==> config.mk <==
export PLATFORM = asap7
export DESIGN_NAME = mips_multicycle_ctrl_flat
export DESIGN_NICKNAME = d
export VERILOG_FILES = /design/src/rtl/mips_multicycle_ctrl_if.sv /design/src/rtl/mips_multicycle_ctrl.sv /design/src/flat_wrapper.sv
export SDC_FILE = /design/constraint.sdc
export NUM_CORES = 1
export LEC_CHECK = 0
export BUFFER_PORTS_ARGS = -buffer_cell BUFx3_ASAP7_75t_R
export CAP_MARGIN = 20
export CORE_ASPECT_RATIO = 0.75
export CORE_UTILIZATION = 59
export CORNER = TC
export CTS_CLUSTER_SIZE = 14
export DETAILED_ROUTE_END_ITERATION = 12
export PLACE_DENSITY = 0.95
export SYNTH_ARGS = -nofsm -noshare
export SYNTH_HDL_FRONTEND = slang
export SYNTH_SLANG_ARGS = --single-unit
==> constraint.sdc <==
# times in ps, capacitances in fF
create_clock -name clk -period 680 [get_ports clk]
set_clock_uncertainty 5 [all_clocks]
set_input_delay 34 -clock clk [delete_from_list [all_inputs] [get_ports clk]]
set_output_delay 34 -clock clk [all_outputs]
set_load 5 [all_outputs]
==> src/rtl/mips_multicycle_ctrl_if.sv <==
// Control/datapath bundle between the multicycle controller (master) and the
// datapath plus instruction/data memory (slave).
interface mips_multicycle_ctrl_if #(
  parameter int CNT_W = 32
);
  logic [31:0]      instruction;
  logic             Zero;
  logic             mem_ready;
  logic             ALUScr;
  logic             RegWrite;
  logic             RegDst;
  logic             MemtoReg;
  logic [3:0]       ALUControl;
  logic             mem_req;
  logic             mem_we;
  logic             IorD;
  logic             IRWrite;
  logic             PCWrite;
  logic             PCBranch;
  logic             error;
  logic [CNT_W-1:0] instr_count;

  modport master (
    input  instruction, Zero, mem_ready,
    output ALUScr, RegWrite, RegDst, MemtoReg, ALUControl,
           mem_req, mem_we, IorD, IRWrite, PCWrite, PCBranch,
           error, instr_count
  );

  modport slave (
    output instruction, Zero, mem_ready,
    input  ALUScr, RegWrite, RegDst, MemtoReg, ALUControl,
           mem_req, mem_we, IorD, IRWrite, PCWrite, PCBranch,
           error, instr_count
  );
endinterface

==> src/rtl/mips_multicycle_ctrl.sv <==
// Multicycle MIPS controller: sequences lw/sw/addi/beq/R-type through
// fetch..writeback, with a memory-timeout watchdog and a sticky error state.
module mips_multicycle_ctrl #(
  parameter int MEM_TIMEOUT = 15,
  parameter int CNT_W       = 32
) (
  input  logic                   clk,
  input  logic                   rst,
  mips_multicycle_ctrl_if.master dp
);

  typedef enum logic [3:0] {
    S_IDLE, S_FETCH, S_DECODE, S_ADDR, S_EXEC_R, S_BRANCH,
    S_MEM_RD, S_MEM_WR, S_WB_R, S_WB_I, S_WB_MEM, S_ERROR
  } state_e;

  typedef struct packed {
    logic       alu_src;
    logic       reg_write;
    logic       reg_dst;
    logic       mem_to_reg;
    logic [3:0] alu_ctrl;
    logic       mem_req;
    logic       mem_we;
    logic       iord;
    logic       err;
  } ctl_t;

  localparam logic [5:0] OP_RTYPE = 6'h00;
  localparam logic [5:0] OP_LW    = 6'h23;
  localparam logic [5:0] OP_SW    = 6'h2B;
  localparam logic [5:0] OP_ADDI  = 6'h08;
  localparam logic [5:0] OP_BEQ   = 6'h04;
  localparam logic [3:0] ALU_ADD  = 4'b0010;
  localparam logic [3:0] ALU_SUB  = 4'b0110;
  localparam logic [7:0] TMO_LAST = 8'(MEM_TIMEOUT - 1);

  state_e           state_q, state_d;
  logic [7:0]       tmo_q, tmo_d;
  logic [CNT_W-1:0] count_q, count_d;
  ctl_t             ctl_q;
  logic             mem_busy, tmo_hit;
  logic [4:0]       funct_dec;

  logic [5:0] opcode, funct;
  logic       unused_instr_bits;
  assign opcode            = dp.instruction[31:26];
  assign funct             = dp.instruction[5:0];
  assign unused_instr_bits = ^dp.instruction[25:6];

  // {legal, ALUControl} for an R-type funct field.
  function automatic logic [4:0] funct_decode(input logic [5:0] f);
    case (f)
      6'h20:   return {1'b1, 4'b0010};
      6'h22:   return {1'b1, 4'b0110};
      6'h24:   return {1'b1, 4'b0000};
      6'h25:   return {1'b1, 4'b0001};
      6'h2A:   return {1'b1, 4'b0111};
      default: return 5'b0_0000;
    endcase
  endfunction

  function automatic ctl_t outputs_for(input state_e s, input logic [3:0] r_alu);
    ctl_t o;
    o = '0;
    case (s)
      S_FETCH:  o.mem_req = 1'b1;
      S_ADDR:   begin o.alu_src = 1'b1; o.alu_ctrl = ALU_ADD; end
      S_EXEC_R: o.alu_ctrl = r_alu;
      S_WB_R:   begin o.alu_ctrl = r_alu; o.reg_write = 1'b1; o.reg_dst = 1'b1; end
      S_WB_I:   begin o.alu_src = 1'b1; o.alu_ctrl = ALU_ADD; o.reg_write = 1'b1; end
      S_MEM_RD, S_MEM_WR: begin
        o.mem_req  = 1'b1;
        o.iord     = 1'b1;
        o.mem_we   = (s == S_MEM_WR);
        o.alu_src  = 1'b1;
        o.alu_ctrl = ALU_ADD;
      end
      S_WB_MEM: begin o.reg_write = 1'b1; o.mem_to_reg = 1'b1; end
      S_BRANCH: o.alu_ctrl = ALU_SUB;
      S_ERROR:  o.err = 1'b1;
      default:  o = '0;
    endcase
    return o;
  endfunction

  assign funct_dec = funct_decode(funct);
  assign mem_busy  = (state_q == S_FETCH) || (state_q == S_MEM_RD) || (state_q == S_MEM_WR);
  // A ready arriving on the same cycle the count would expire still completes.
  assign tmo_hit   = mem_busy && !dp.mem_ready && (tmo_q == TMO_LAST);

  always_comb begin
    // NOTE: every variable gets a default before the case so no path can infer a latch.
    state_d = state_q;
    count_d = count_q;
    tmo_d   = (mem_busy && !dp.mem_ready && !tmo_hit) ? tmo_q + 8'd1 : 8'd0;
    case (state_q)
      S_IDLE:   state_d = S_FETCH;
      S_FETCH:  if (dp.mem_ready) state_d = S_DECODE;
                else if (tmo_hit) state_d = S_ERROR;
      S_DECODE: case (opcode)
                  OP_RTYPE:               state_d = S_EXEC_R;
                  OP_LW, OP_SW, OP_ADDI:  state_d = S_ADDR;
                  OP_BEQ:                 state_d = S_BRANCH;
                  default:                state_d = S_ERROR;
                endcase
      S_EXEC_R: state_d = funct_dec[4] ? S_WB_R : S_ERROR;
      S_ADDR:   state_d = (opcode == OP_LW) ? S_MEM_RD :
                          (opcode == OP_SW) ? S_MEM_WR : S_WB_I;
      S_MEM_RD: if (dp.mem_ready) state_d = S_WB_MEM;
                else if (tmo_hit) state_d = S_ERROR;
      S_MEM_WR: if (dp.mem_ready) begin
                  state_d = S_FETCH;
                  count_d = count_q + CNT_W'(1);
                end else if (tmo_hit) begin
                  state_d = S_ERROR;
                end
      S_BRANCH, S_WB_R, S_WB_I, S_WB_MEM: begin
        state_d = S_FETCH;
        count_d = count_q + CNT_W'(1);
      end
      S_ERROR:  state_d = S_ERROR;
      default:  state_d = S_ERROR;
    endcase
  end

  always_ff @(posedge clk or posedge rst) begin
    if (rst) begin
      state_q <= S_IDLE;
      tmo_q   <= '0;
      count_q <= '0;
      ctl_q   <= '0;
    end else begin
      // NOTE: non-blocking so every register samples the pre-edge values together.
      state_q <= state_d;
      tmo_q   <= tmo_d;
      count_q <= count_d;
      ctl_q   <= outputs_for(state_d, funct_dec[3:0]);
    end
  end

  assign dp.ALUScr      = ctl_q.alu_src;
  assign dp.RegWrite    = ctl_q.reg_write;
  assign dp.RegDst      = ctl_q.reg_dst;
  assign dp.MemtoReg    = ctl_q.mem_to_reg;
  assign dp.ALUControl  = ctl_q.alu_ctrl;
  assign dp.mem_req     = ctl_q.mem_req;
  assign dp.mem_we      = ctl_q.mem_we;
  assign dp.IorD        = ctl_q.iord;
  assign dp.error       = ctl_q.err;
  assign dp.instr_count = count_q;
  assign dp.IRWrite     = (state_q == S_FETCH) && dp.mem_ready;
  assign dp.PCWrite     = (state_q == S_FETCH) && dp.mem_ready;
  assign dp.PCBranch    = (state_q == S_BRANCH) && dp.Zero;

endmodule

==> src/flat_wrapper.sv <==
// flat-port wrapper written by rule: the top's interface ports become plain ports
module mips_multicycle_ctrl_flat 
#(
  parameter int MEM_TIMEOUT = 15,
  parameter int CNT_W       = 32
)
  (clk, rst, dp_instruction, dp_Zero, dp_mem_ready, dp_ALUScr, dp_RegWrite, dp_RegDst, dp_MemtoReg, dp_ALUControl, dp_mem_req, dp_mem_we, dp_IorD, dp_IRWrite, dp_PCWrite, dp_PCBranch, dp_error, dp_instr_count);
  mips_multicycle_ctrl_if #(.CNT_W(CNT_W)) dp_i ();
  input  logic clk;
  input  logic rst;
  input wire logic [$bits(dp_i.instruction)-1:0] dp_instruction;
  input wire logic [$bits(dp_i.Zero)-1:0] dp_Zero;
  input wire logic [$bits(dp_i.mem_ready)-1:0] dp_mem_ready;
  output wire logic [$bits(dp_i.ALUScr)-1:0] dp_ALUScr;
  output wire logic [$bits(dp_i.RegWrite)-1:0] dp_RegWrite;
  output wire logic [$bits(dp_i.RegDst)-1:0] dp_RegDst;
  output wire logic [$bits(dp_i.MemtoReg)-1:0] dp_MemtoReg;
  output wire logic [$bits(dp_i.ALUControl)-1:0] dp_ALUControl;
  output wire logic [$bits(dp_i.mem_req)-1:0] dp_mem_req;
  output wire logic [$bits(dp_i.mem_we)-1:0] dp_mem_we;
  output wire logic [$bits(dp_i.IorD)-1:0] dp_IorD;
  output wire logic [$bits(dp_i.IRWrite)-1:0] dp_IRWrite;
  output wire logic [$bits(dp_i.PCWrite)-1:0] dp_PCWrite;
  output wire logic [$bits(dp_i.PCBranch)-1:0] dp_PCBranch;
  output wire logic [$bits(dp_i.error)-1:0] dp_error;
  output wire logic [$bits(dp_i.instr_count)-1:0] dp_instr_count;
  assign dp_i.instruction = dp_instruction;
  assign dp_i.Zero = dp_Zero;
  assign dp_i.mem_ready = dp_mem_ready;
  assign dp_ALUScr = dp_i.ALUScr;
  assign dp_RegWrite = dp_i.RegWrite;
  assign dp_RegDst = dp_i.RegDst;
  assign dp_MemtoReg = dp_i.MemtoReg;
  assign dp_ALUControl = dp_i.ALUControl;
  assign dp_mem_req = dp_i.mem_req;
  assign dp_mem_we = dp_i.mem_we;
  assign dp_IorD = dp_i.IorD;
  assign dp_IRWrite = dp_i.IRWrite;
  assign dp_PCWrite = dp_i.PCWrite;
  assign dp_PCBranch = dp_i.PCBranch;
  assign dp_error = dp_i.error;
  assign dp_instr_count = dp_i.instr_count;
  mips_multicycle_ctrl #(.MEM_TIMEOUT(MEM_TIMEOUT), .CNT_W(CNT_W)) u_core (.clk(clk), .rst(rst), .dp(dp_i));
endmodule
==> results of run 1 <==
==> state kept, by name (all words and copies together) (netlist names) <==
name                   cells
u_core.dp.instr_count     32
u_core.tmo_q               8
u_core.state_q             4
u_core.dp.ALUControl       3
u_core.dp.ALUScr           1
u_core.dp.IorD             1
u_core.dp.MemtoReg         1
u_core.dp.RegDst           1
u_core.dp.RegWrite         1
u_core.dp.error            1
u_core.dp.mem_req          1
u_core.dp.mem_we           1
==> where the power goes <==
part | total, mW | switching [mW] | internal (mW) | leakage (nW)
Sequential | 0.130 | 0.0243 | 0.106 | 9.57
Clock | 0.0430 | 0.0294 | 0.0136 | 0.733
Combinational | 0.170 | 0.0907 | 0.0790 | 32.1
==> how the worst max path moves through the flow <==
| stage | from | slack [ps] | cells after the start | end |
|---|---|---|---|---|
| after floorplan | u_core.dp.instr_count[4]$_DFFE_PP0P_ | 343 | 6 | u_core.dp.instr_count[28]$_DFFE_PP0P_ |
| after global placement | u_core.state_q[1]$_DFF_PP0_ | 260 | 6 | u_core.dp.instr_count[28]$_DFFE_PP0P_ |
| after detailed placement | u_core.state_q[1]$_DFF_PP0_ | 256 | 6 | u_core.dp.instr_count[28]$_DFFE_PP0P_ |
| after CTS | u_core.state_q[1]$_DFF_PP0_ | 252 | 6 | u_core.dp.instr_count[30]$_DFFE_PP0P_ |
| after global routing | u_core.state_q[1]$_DFF_PP0_ | 239 | 6 | u_core.dp.instr_count[30]$_DFFE_PP0P_ |
| final | u_core.state_q[1]$_DFF_PP0_ | 249 | 6 | u_core.dp.instr_count[30]$_DFFE_PP0P_ |
==> per-layer routing <==
metal / track usage [%] / vias up / part of all wire (%) / wire length (um)
M1: - / 1165 / - / -
M2: 18.1 / 1671 / 34 / 258
M3: 16.8 / 199 / 50 / 378
M4: 2.33 / 45 / 10 / 75
M5: 2.88 / 0 / 5.2 / 39
M6: 0 / 0 / 0 / 0
M7: 0 / - / 0 / 0
==> kinds of logic after synthesis <==
group           after synthesis
compound gates               36
xor+xnor                     29
buf+inv                      70
flops                        55
other cells                   2
simple gates                114
==> tightest hold or removal path: cells and delay by family <==
kind            cells  cell delay, ps
compound gates      1              19
buf+inv             1              20
simple gates        1              15
==> cells in the final DEF, fill, tap and decap left out, types with 2 or more instances in the layout <==
cell,count
BUFx3_ASAP7_75t_R,61
INVx1_ASAP7_75t_R,56
DFFASRHQNx1_ASAP7_75t_R,55
TIEHIx1_ASAP7_75t_R,55
XNOR2x2_ASAP7_75t_R,25
AND2x2_ASAP7_75t_R,19
OR4x1_ASAP7_75t_R,18
OR3x1_ASAP7_75t_R,17
OAI21x1_ASAP7_75t_R,11
NOR2x1_ASAP7_75t_R,11
OR2x2_ASAP7_75t_R,10
AND3x1_ASAP7_75t_R,10
OA21x2_ASAP7_75t_R,9
NAND2x1_ASAP7_75t_R,8
BUFx2_ASAP7_75t_R,7
AO21x1_ASAP7_75t_R,6
OR5x1_ASAP7_75t_R,5
AND4x1_ASAP7_75t_R,5
AND5x1_ASAP7_75t_R,5
NOR3x1_ASAP7_75t_R,3
OA211x2_ASAP7_75t_R,3
XNOR2x1_ASAP7_75t_R,2
XOR2x2_ASAP7_75t_R,2
==> layout make-up <==
class,count,area (sq um)
clock buffer,6,0.539
clock inverter,1,0.117
fill,343,19.3
inverter,58,2.58
multi-input combinational,179,19.9
sequential,55,20.8
tap,54,1.57
tie,56,2.45
timing repair buffer,63,5.48
==> what timing repair did <==
item,CTS,global route
setup buffers,0,0
hold buffers,1,1
hold endpoints to repair,1,1
endpoints found under the setup margin,0,0
==> key figures, run 1 <==
Outcome
  – Run status: finished, final reports clean

Logic synthesis
  – Ys flop type: DFFASRHQNx1_ASAP7_75t_R
  – Count of cell types in the netlist: 37
  – Most frequent cells after synthesis: INVx1_ASAP7_75t_R (57), DFFASRHQNx1_ASAP7_75t_R (55), XNOR2x2_ASAP7_75t_R (25), AND2x2_ASAP7_75t_R (19), OR4x1_ASAP7_75t_R (18)
  – Cell with the most instances after synthesis: INVx1_ASAP7_75t_R
  – Adder-cell area share of the yosys netlist: 0%
  – Synth area leaders: DFFASRHQNx1_ASAP7_75t_R (47%), XNOR2x2_ASAP7_75t_R (9.0%), INVx1_ASAP7_75t_R (5.6%), OR4x1_ASAP7_75t_R (4.1%), AND2x2_ASAP7_75t_R (3.7%)
  – Total standard cell area after synthesis: 44.5 sq um
  – Async set or reset register ratio after synthesis: 100%
  – Yosys synthesis warning count: 1
  – Combinational family with the most area after synthesis: simple AND/OR/NAND/NOR gates
  – Area fraction in compound gates after synthesis: under 10%
  – Post-synthesis sequential area ratio: 46.9%
  – #FFs+latches synth: 55
  – Leading area contributor after synthesis: DFFASRHQNx1_ASAP7_75t_R
  – Xor/xnor cell area share of the yosys netlist: between 10% and 20%
  – Post-synth top area share: 46.9%
  – Share of synthesized cell area in and, or, nand and nor gates: 24.5%
  – Mean instance size in the synthesized netlist: 0.145 sq um
  – Post-Syn Instances: 306

Floorplan
  – Overall die width: roughly 12 um
  – Count of boundary I/O pins: 83
  – Die Span Y: between 9 and 10 um
  – Effective utilization at floorplan: 61.1%
  – Number of placement rows: 27
  – Overall die area: 114 sq um
  – Area of the placeable core: 72.8 sq um

Timing
  – Final number of hold-violating endpoints: 0
  – Final-report max-slew violation count: 0
  – Setup_tns: 0 ps
  – Worst slew slack as a fraction of its limit: 25.5%
  – Worst Max-Slew Pin Slew: 238 ps
  – Part of the cycle the worst path needs: approximately 63%
  – Period minus WS final: 431 ps
  – Unrepaired setup endpoints after global routing: no
  – Finish-stage setup viols: 0
  – Worst setup margin: 249 ps
  – Maximum clock frequency: around 2300 MHz
  – Tightest hold margin: 6.21 ps

Detailed routing
  – Starting DRC count in detailed routing: 83
  – Total DRC errors in the routed layout: 0
  – Wire per inst: around 1.6 um
  – Count of nets left with antenna violations after detail routing: 0
  – Total via count in the routed design: 3,080
  – Number of iterations in the first detailed-routing pass: 4
  – Post-detailed-route via-to-cell ratio: 6.53
  – Total detailed-routing wirelength: 752 um

Place
  – I/O Buffers: ~60
  – Worst slack at placement: roughly 260 ps
  – Instance area after placement: 52.7 sq um
  – Post-DP HPWL: ~590 um
  – Final RePlAce weighted congestion: 0.587
  – Placed cell count: 463

CTS
  – Clock Root Buffer: BUFx2_ASAP7_75t_R
  – Maximum root-to-sink buffer count: 2
  – Post-cts sizing count: 0
  – Sinks on the clock net: 55
  – CTS tree: built
  – Num CTS Buffers: 5
  – Clk slew on worst S/H paths: 47 ps
  – Insertion delay to the later sink of the worst-skew pair: between 50 and 60 ps
  – CTS H-tree depth: 2

Setup path
  – Required time of the critical path: slightly above 700 ps
  – Worst setup SP type: register
  – Buf+Inv Stages, Crit Path: 0
  – Reg2Reg Setup Slack: 249 ps
  – Worst flop-to-flop path endpoint: u_core.dp.instr_count[30]$_DFFE_PP0P_
  – Maximum fanout along the worst path: 18
  – Crit path max-delay family: simple AND/OR/NAND/NOR gates
  – Type of the worst setup path: register to register
  – Biggest cell delay along the critical path: 129 ps
  – Arrival time of data at the critical path endpoint: 472 ps
  – Critical register-to-register path startpoint: u_core.state_q[1]$_DFF_PP0_
  – Kind of end point of the critical path: register
  – Critical-path cell list: NOR2x1 > OR4x1 > AO21x1 > OR5x1 > OR3x1 > XNOR2x2
  – Depth of the worst register-to-register path: 6
  – Critical-path top delay cell: DFFASRHQNx1_ASAP7_75t_R

Layout
  – Layout Area Growth over Synthesis: 20.4%
  – Fraction of final layout cells with drive strength greater than 1: a little over a third
  – Core occupancy in the finished layout: roughly three quarters
  – Nets: 454
  – Count of non-filler cells in the finished layout: 472
  – Final Cell Area: approximately 54 sq um
  – Inserted Diodes: 0

Power
  – Static leakage power: around 42 nW
  – Power Density: 6410 mW/mm^2
  – PnR Total Power: 343 uW
  – Worst vdd rail ir drop: roughly 3300 uV

Min path
  – Beginning of the worst hold path: dp_mem_ready
  – HP Class: input pin to register
  – Hold-critical path depth: 3
  – Hold EP: u_core.state_q[3]$_DFF_PP0_

GRT
  – Number of global-route vias before repair: a little under 3,000
  – Maximum number of pins on one net before global-route repair: 56
  – Total GRT Usage: 8.20%
  – Global-route wire length before repair: roughly 1300 um
  – Overflow left after global routing: 0

Flow run
  – Number of max-cap violations: 0
(Power assumes the default switching activity.)
==> inputs of run 2 (changes only) <==
--- a/config.mk
+++ b/config.mk
@@ -5,14 +5,15 @@
 export SDC_FILE = /design/constraint.sdc
 export NUM_CORES = 1
 export LEC_CHECK = 0
+export ABC_AREA = 1
 export BUFFER_PORTS_ARGS = -buffer_cell BUFx3_ASAP7_75t_R
 export CAP_MARGIN = 20
 export CORE_ASPECT_RATIO = 0.75
-export CORE_UTILIZATION = 59
+export CORE_UTILIZATION = 51
 export CORNER = TC
 export CTS_CLUSTER_SIZE = 14
 export DETAILED_ROUTE_END_ITERATION = 12
-export PLACE_DENSITY = 0.95
+export PLACE_DENSITY = 0.87
 export SYNTH_ARGS = -nofsm -noshare
 export SYNTH_HDL_FRONTEND = slang
 export SYNTH_SLANG_ARGS = --single-unit
==> constraint.sdc (replaced) <==
# times in ps, capacitances in fF
create_clock -name clk -period 390 [get_ports clk]
set_clock_uncertainty 5 [all_clocks]
set_input_delay 19.5 -clock clk [delete_from_list [all_inputs] [get_ports clk]]
set_output_delay 19.5 -clock clk [all_outputs]
set_load 5 [all_outputs]
==> key figures, run 2 <==
Timing
  – Period minus WS final: 363 ps (-68.8 ps)
  – Worst Max-Slew Pin Slew: 274 ps (+35.2 ps)
  – Worst slew slack as a fraction of its limit: 14.5% (-11 points)
  – Setup_tns: 0 ps (unchanged)
  – Maximum clock frequency: 2760 MHz (+19%)
  – Part of the cycle the worst path needs: 93.0% (+30 points)
  – Finish-stage setup viols: 0 (unchanged)
  – Unrepaired setup endpoints after global routing: no
  – Tightest hold margin: -8.83 ps (-15.0 ps)
  – Final number of hold-violating endpoints: 5 (+5)
  – Final-report max-slew violation count: 0 (unchanged)

CTS
  – Maximum root-to-sink buffer count: 2 (unchanged)
  – CTS H-tree depth: 2 (unchanged)
  – Clock Root Buffer: BUFx4_ASAP7_75t_R
  – Clk slew on worst S/H paths: 31 ps (-16 ps)
  – Insertion delay to the later sink of the worst-skew pair: 61 ps (+2 ps)
  – Post-CTS Setup Bufs: 0 (unchanged)
  – Post-cts sizing count: 0 (unchanged)
  – CTS tree: built
  – Num CTS Buffers: 5 (unchanged)
  – Sinks on the clock net: 55 (unchanged)

Floorplan
  – Overall die area: 144 sq um (+26%)
  – Die Span Y: 10.6 um (+12%)
  – Count of boundary I/O pins: 83 (unchanged)
  – Overall die width: 13.5 um (+12%)
  – Effective utilization at floorplan: 53.0% (-8.0 points)
  – Area of the placeable core: 95.8 sq um (+32%)
  – Number of placement rows: 31 (+15%)

Setup path
  – Buf+Inv Stages, Crit Path: 1 (+1)
  – Type of the worst setup path: register to register
  – Crit path max-delay family: simple AND/OR/NAND/NOR gates
  – Maximum fanout along the worst path: 10 (-8)
  – Kind of end point of the critical path: register
  – Required time of the critical path: 431 ps (-289 ps)
  – Critical-path cell list: NOR2x2 > INVx2 > NOR2x1 > NAND2x1 > NAND2x2 > NAND2x2 > NOR2x1 > AND2x2 > XOR2x2
  – Worst setup SP type: register
  – Biggest cell delay along the critical path: 99 ps (-30 ps)
  – Critical-path top delay cell: DFFASRHQNx1_ASAP7_75t_R
  – Arrival time of data at the critical path endpoint: 404 ps (-68 ps)

Detailed routing
  – M3 wire length: 443 um (+17%)
  – Number of iterations in the first detailed-routing pass: 2 (-2)
  – Uppermost layer routed: M5
  – Count of nets left with antenna violations after detail routing: 0 (unchanged)
  – Total M4 wirelength after detailed routing: 86 um (+15%)
  – Total via count in the routed design: 3,543 (+15%)
  – Post-detailed-route via-to-cell ratio: 6.16 (-5.6%)
  – Wire per inst: 1.53 um (-4.0%)
  – Total detailed-routing wirelength: 879 um (+17%)
  – Starting DRC count in detailed routing: 55 (-34%)
  – Detailed-routing wirelength on M2: 318 um (+23%)
  – Total DRC errors in the routed layout: 0 (unchanged)

Place
  – Placed cell count: 564 (+22%)
  – I/O Buffers: 61 (unchanged)
  – Post-DP HPWL: 715 um (+21%)
  – Final RePlAce weighted congestion: 0.511 (-13%)

Logic synthesis
  – Post-synthesis sequential area ratio: 41.0% (-5.9 points)
  – Post-Syn Instances: 389 (+27%)
  – Async set or reset register ratio after synthesis: 100% (unchanged)
  – Mean instance size in the synthesized netlist: 0.131 sq um (-10%)
  – Most frequent cells after synthesis: INVx1_ASAP7_75t_R (73), NOR2x1_ASAP7_75t_R (58), DFFASRHQNx1_ASAP7_75t_R (55), NAND2x1_ASAP7_75t_R (38)
  – Count of cell types in the netlist: 31 (-16%)
  – Ys flop type: DFFASRHQNx1_ASAP7_75t_R
  – #FFs+latches synth: 55 (unchanged)
  – Yosys synthesis warning count: 1 (unchanged)
  – Post-synth top area share: 41.0% (-5.9 points)
  – Synth area leaders: DFFASRHQNx1_ASAP7_75t_R (41%), NOR2x1_ASAP7_75t_R (10%), NAND2x1_ASAP7_75t_R (6.5%), INVx1_ASAP7_75t_R (6.3%), XOR2x2_ASAP7_75t_R (5.7%)
  – Total standard cell area after synthesis: 50.8 sq um (+14%)
  – Cell with the most instances after synthesis: INVx1_ASAP7_75t_R
  – Leading area contributor after synthesis: DFFASRHQNx1_ASAP7_75t_R

Layout
  – Number of fill cells in the layout: 490 (+43%)
  – Nets: 548 (+21%)
  – Inserted Diodes: 0 (unchanged)
  – Core occupancy in the finished layout: 63.9% (-9.6 points)
  – Fraction of final layout cells with drive strength greater than 1: 28.1% (-6.9 points)
  – Combined area of the multi-input logic cells: 25.3 sq um (+27%)
  – Layout Area Growth over Synthesis: 20.5%
  – Storage element area: 20.8 sq um (unchanged)
  – Largest register FFs: 32 (unchanged)
  – Count of non-filler cells in the finished layout: 575 (+22%)
  – Leading cell types in the layout, fill and taps excluded: INVx1_ASAP7_75t_R (72), BUFx3_ASAP7_75t_R (65), NOR2x1_ASAP7_75t_R (58)
  – Most common library cell in the layout ignoring fill and taps: INVx1_ASAP7_75t_R

GRT
  – Global-route wire length before repair: 1440 um (+15%)
  – Overflow left after global routing: 0 (unchanged)
  – Maximum number of pins on one net before global-route repair: 56 (unchanged)
  – Number of global-route vias before repair: 3,220 (+11%)
  – Total GRT Usage: 7.73% (-0.47 points)

Power
  – Worst vdd rail ir drop: 2720 uV (-17%)
  – Static leakage power: 48.0 nW (+13%)
  – Power Density: 9610 mW/mm^2 (+50%)

Outcome
  – Run status: finished with violations
  – Violations in the final reports: negative hold slack

Min path
  – HP Class: input pin to asynchronous set/reset pin

Flow run
  – Number of max-cap violations: 0 (unchanged)
-- run 2: area by class of cell --
cell class	count	share of cell area [%]
Clock buffer	7	1.50
Sequential cell	55	34.0
Tie cell	56	4.00
Tap cell	62	2.95
Timing Repair Buffer	68	9.64
Multi-Input combinational cell	243	41.4
Inverter	83	6.31
Clock inverter	1	0.190
-- run 2: logic make-up (layout without fill, tap and decap cells) --
kind of cell	after synthesis	in the layout	synth area share, %
other cells	2	56	0.172
flops	55	55	41.0
compound gates	51	51	11.1
buf+inv	89	159	8.95
xor+xnor	18	18	5.68
simple gates	174	174	33.1
-- run 2: metal layers --
metal	vias to the layer above	track usage (%)
M7	-	0
M3	204	16.3
M2	1925	16.8
M1	1375	-
M6	0	0
M4	39	2.32
M5	0	2.27
-- run 2: final timing paths --
check	endpoint	depth (start not counted)	slack (ps)	startpoint
max in group asynchronous	u_core.tmo_q[7]$_DFF_PP0_	2	321	rst
worst max register to register	u_core.dp.instr_count[23]$_DFFE_PP0P_	9	27	u_core.state_q[0]$_DFF_PP0_
min in group clk	u_core.state_q[2]$_DFF_PP0_	4	9	dp_mem_ready
worst max-delay path	u_core.dp.instr_count[23]$_DFFE_PP0P_	9	27	u_core.state_q[0]$_DFF_PP0_
worst min-delay path	u_core.dp.instr_count[28]$_DFFE_PP0P_	2	-9	rst
worst min register to register	u_core.dp.instr_count[21]$_DFFE_PP0P_	1	55	u_core.dp.instr_count[21]$_DFFE_PP0P_
-- run 2: report_power, final --
part	switching, mW	internal (mW)
registers	0.0285	0.153
clock network	0.0546	0.0468
logic	0.195	0.110
-- run 2: repair_timing --
action,4_1_cts,5_1_grt
hold buffers,3,0
endpoints found under the hold margin,2,0
setup endpoints to repair,0,0
-- run 2: metrics by stage --
stage	area (sq um)	setup WS [ps]	power [mW]
after floorplan	53.2	61.7	0.437
after global placement	60.0	32.4	0.487
after detailed placement	60.0	28.6	0.491
after CTS	61.2	28.2	0.592
after global routing	61.2	9.83	0.612
final	61.2	27.3	0.588
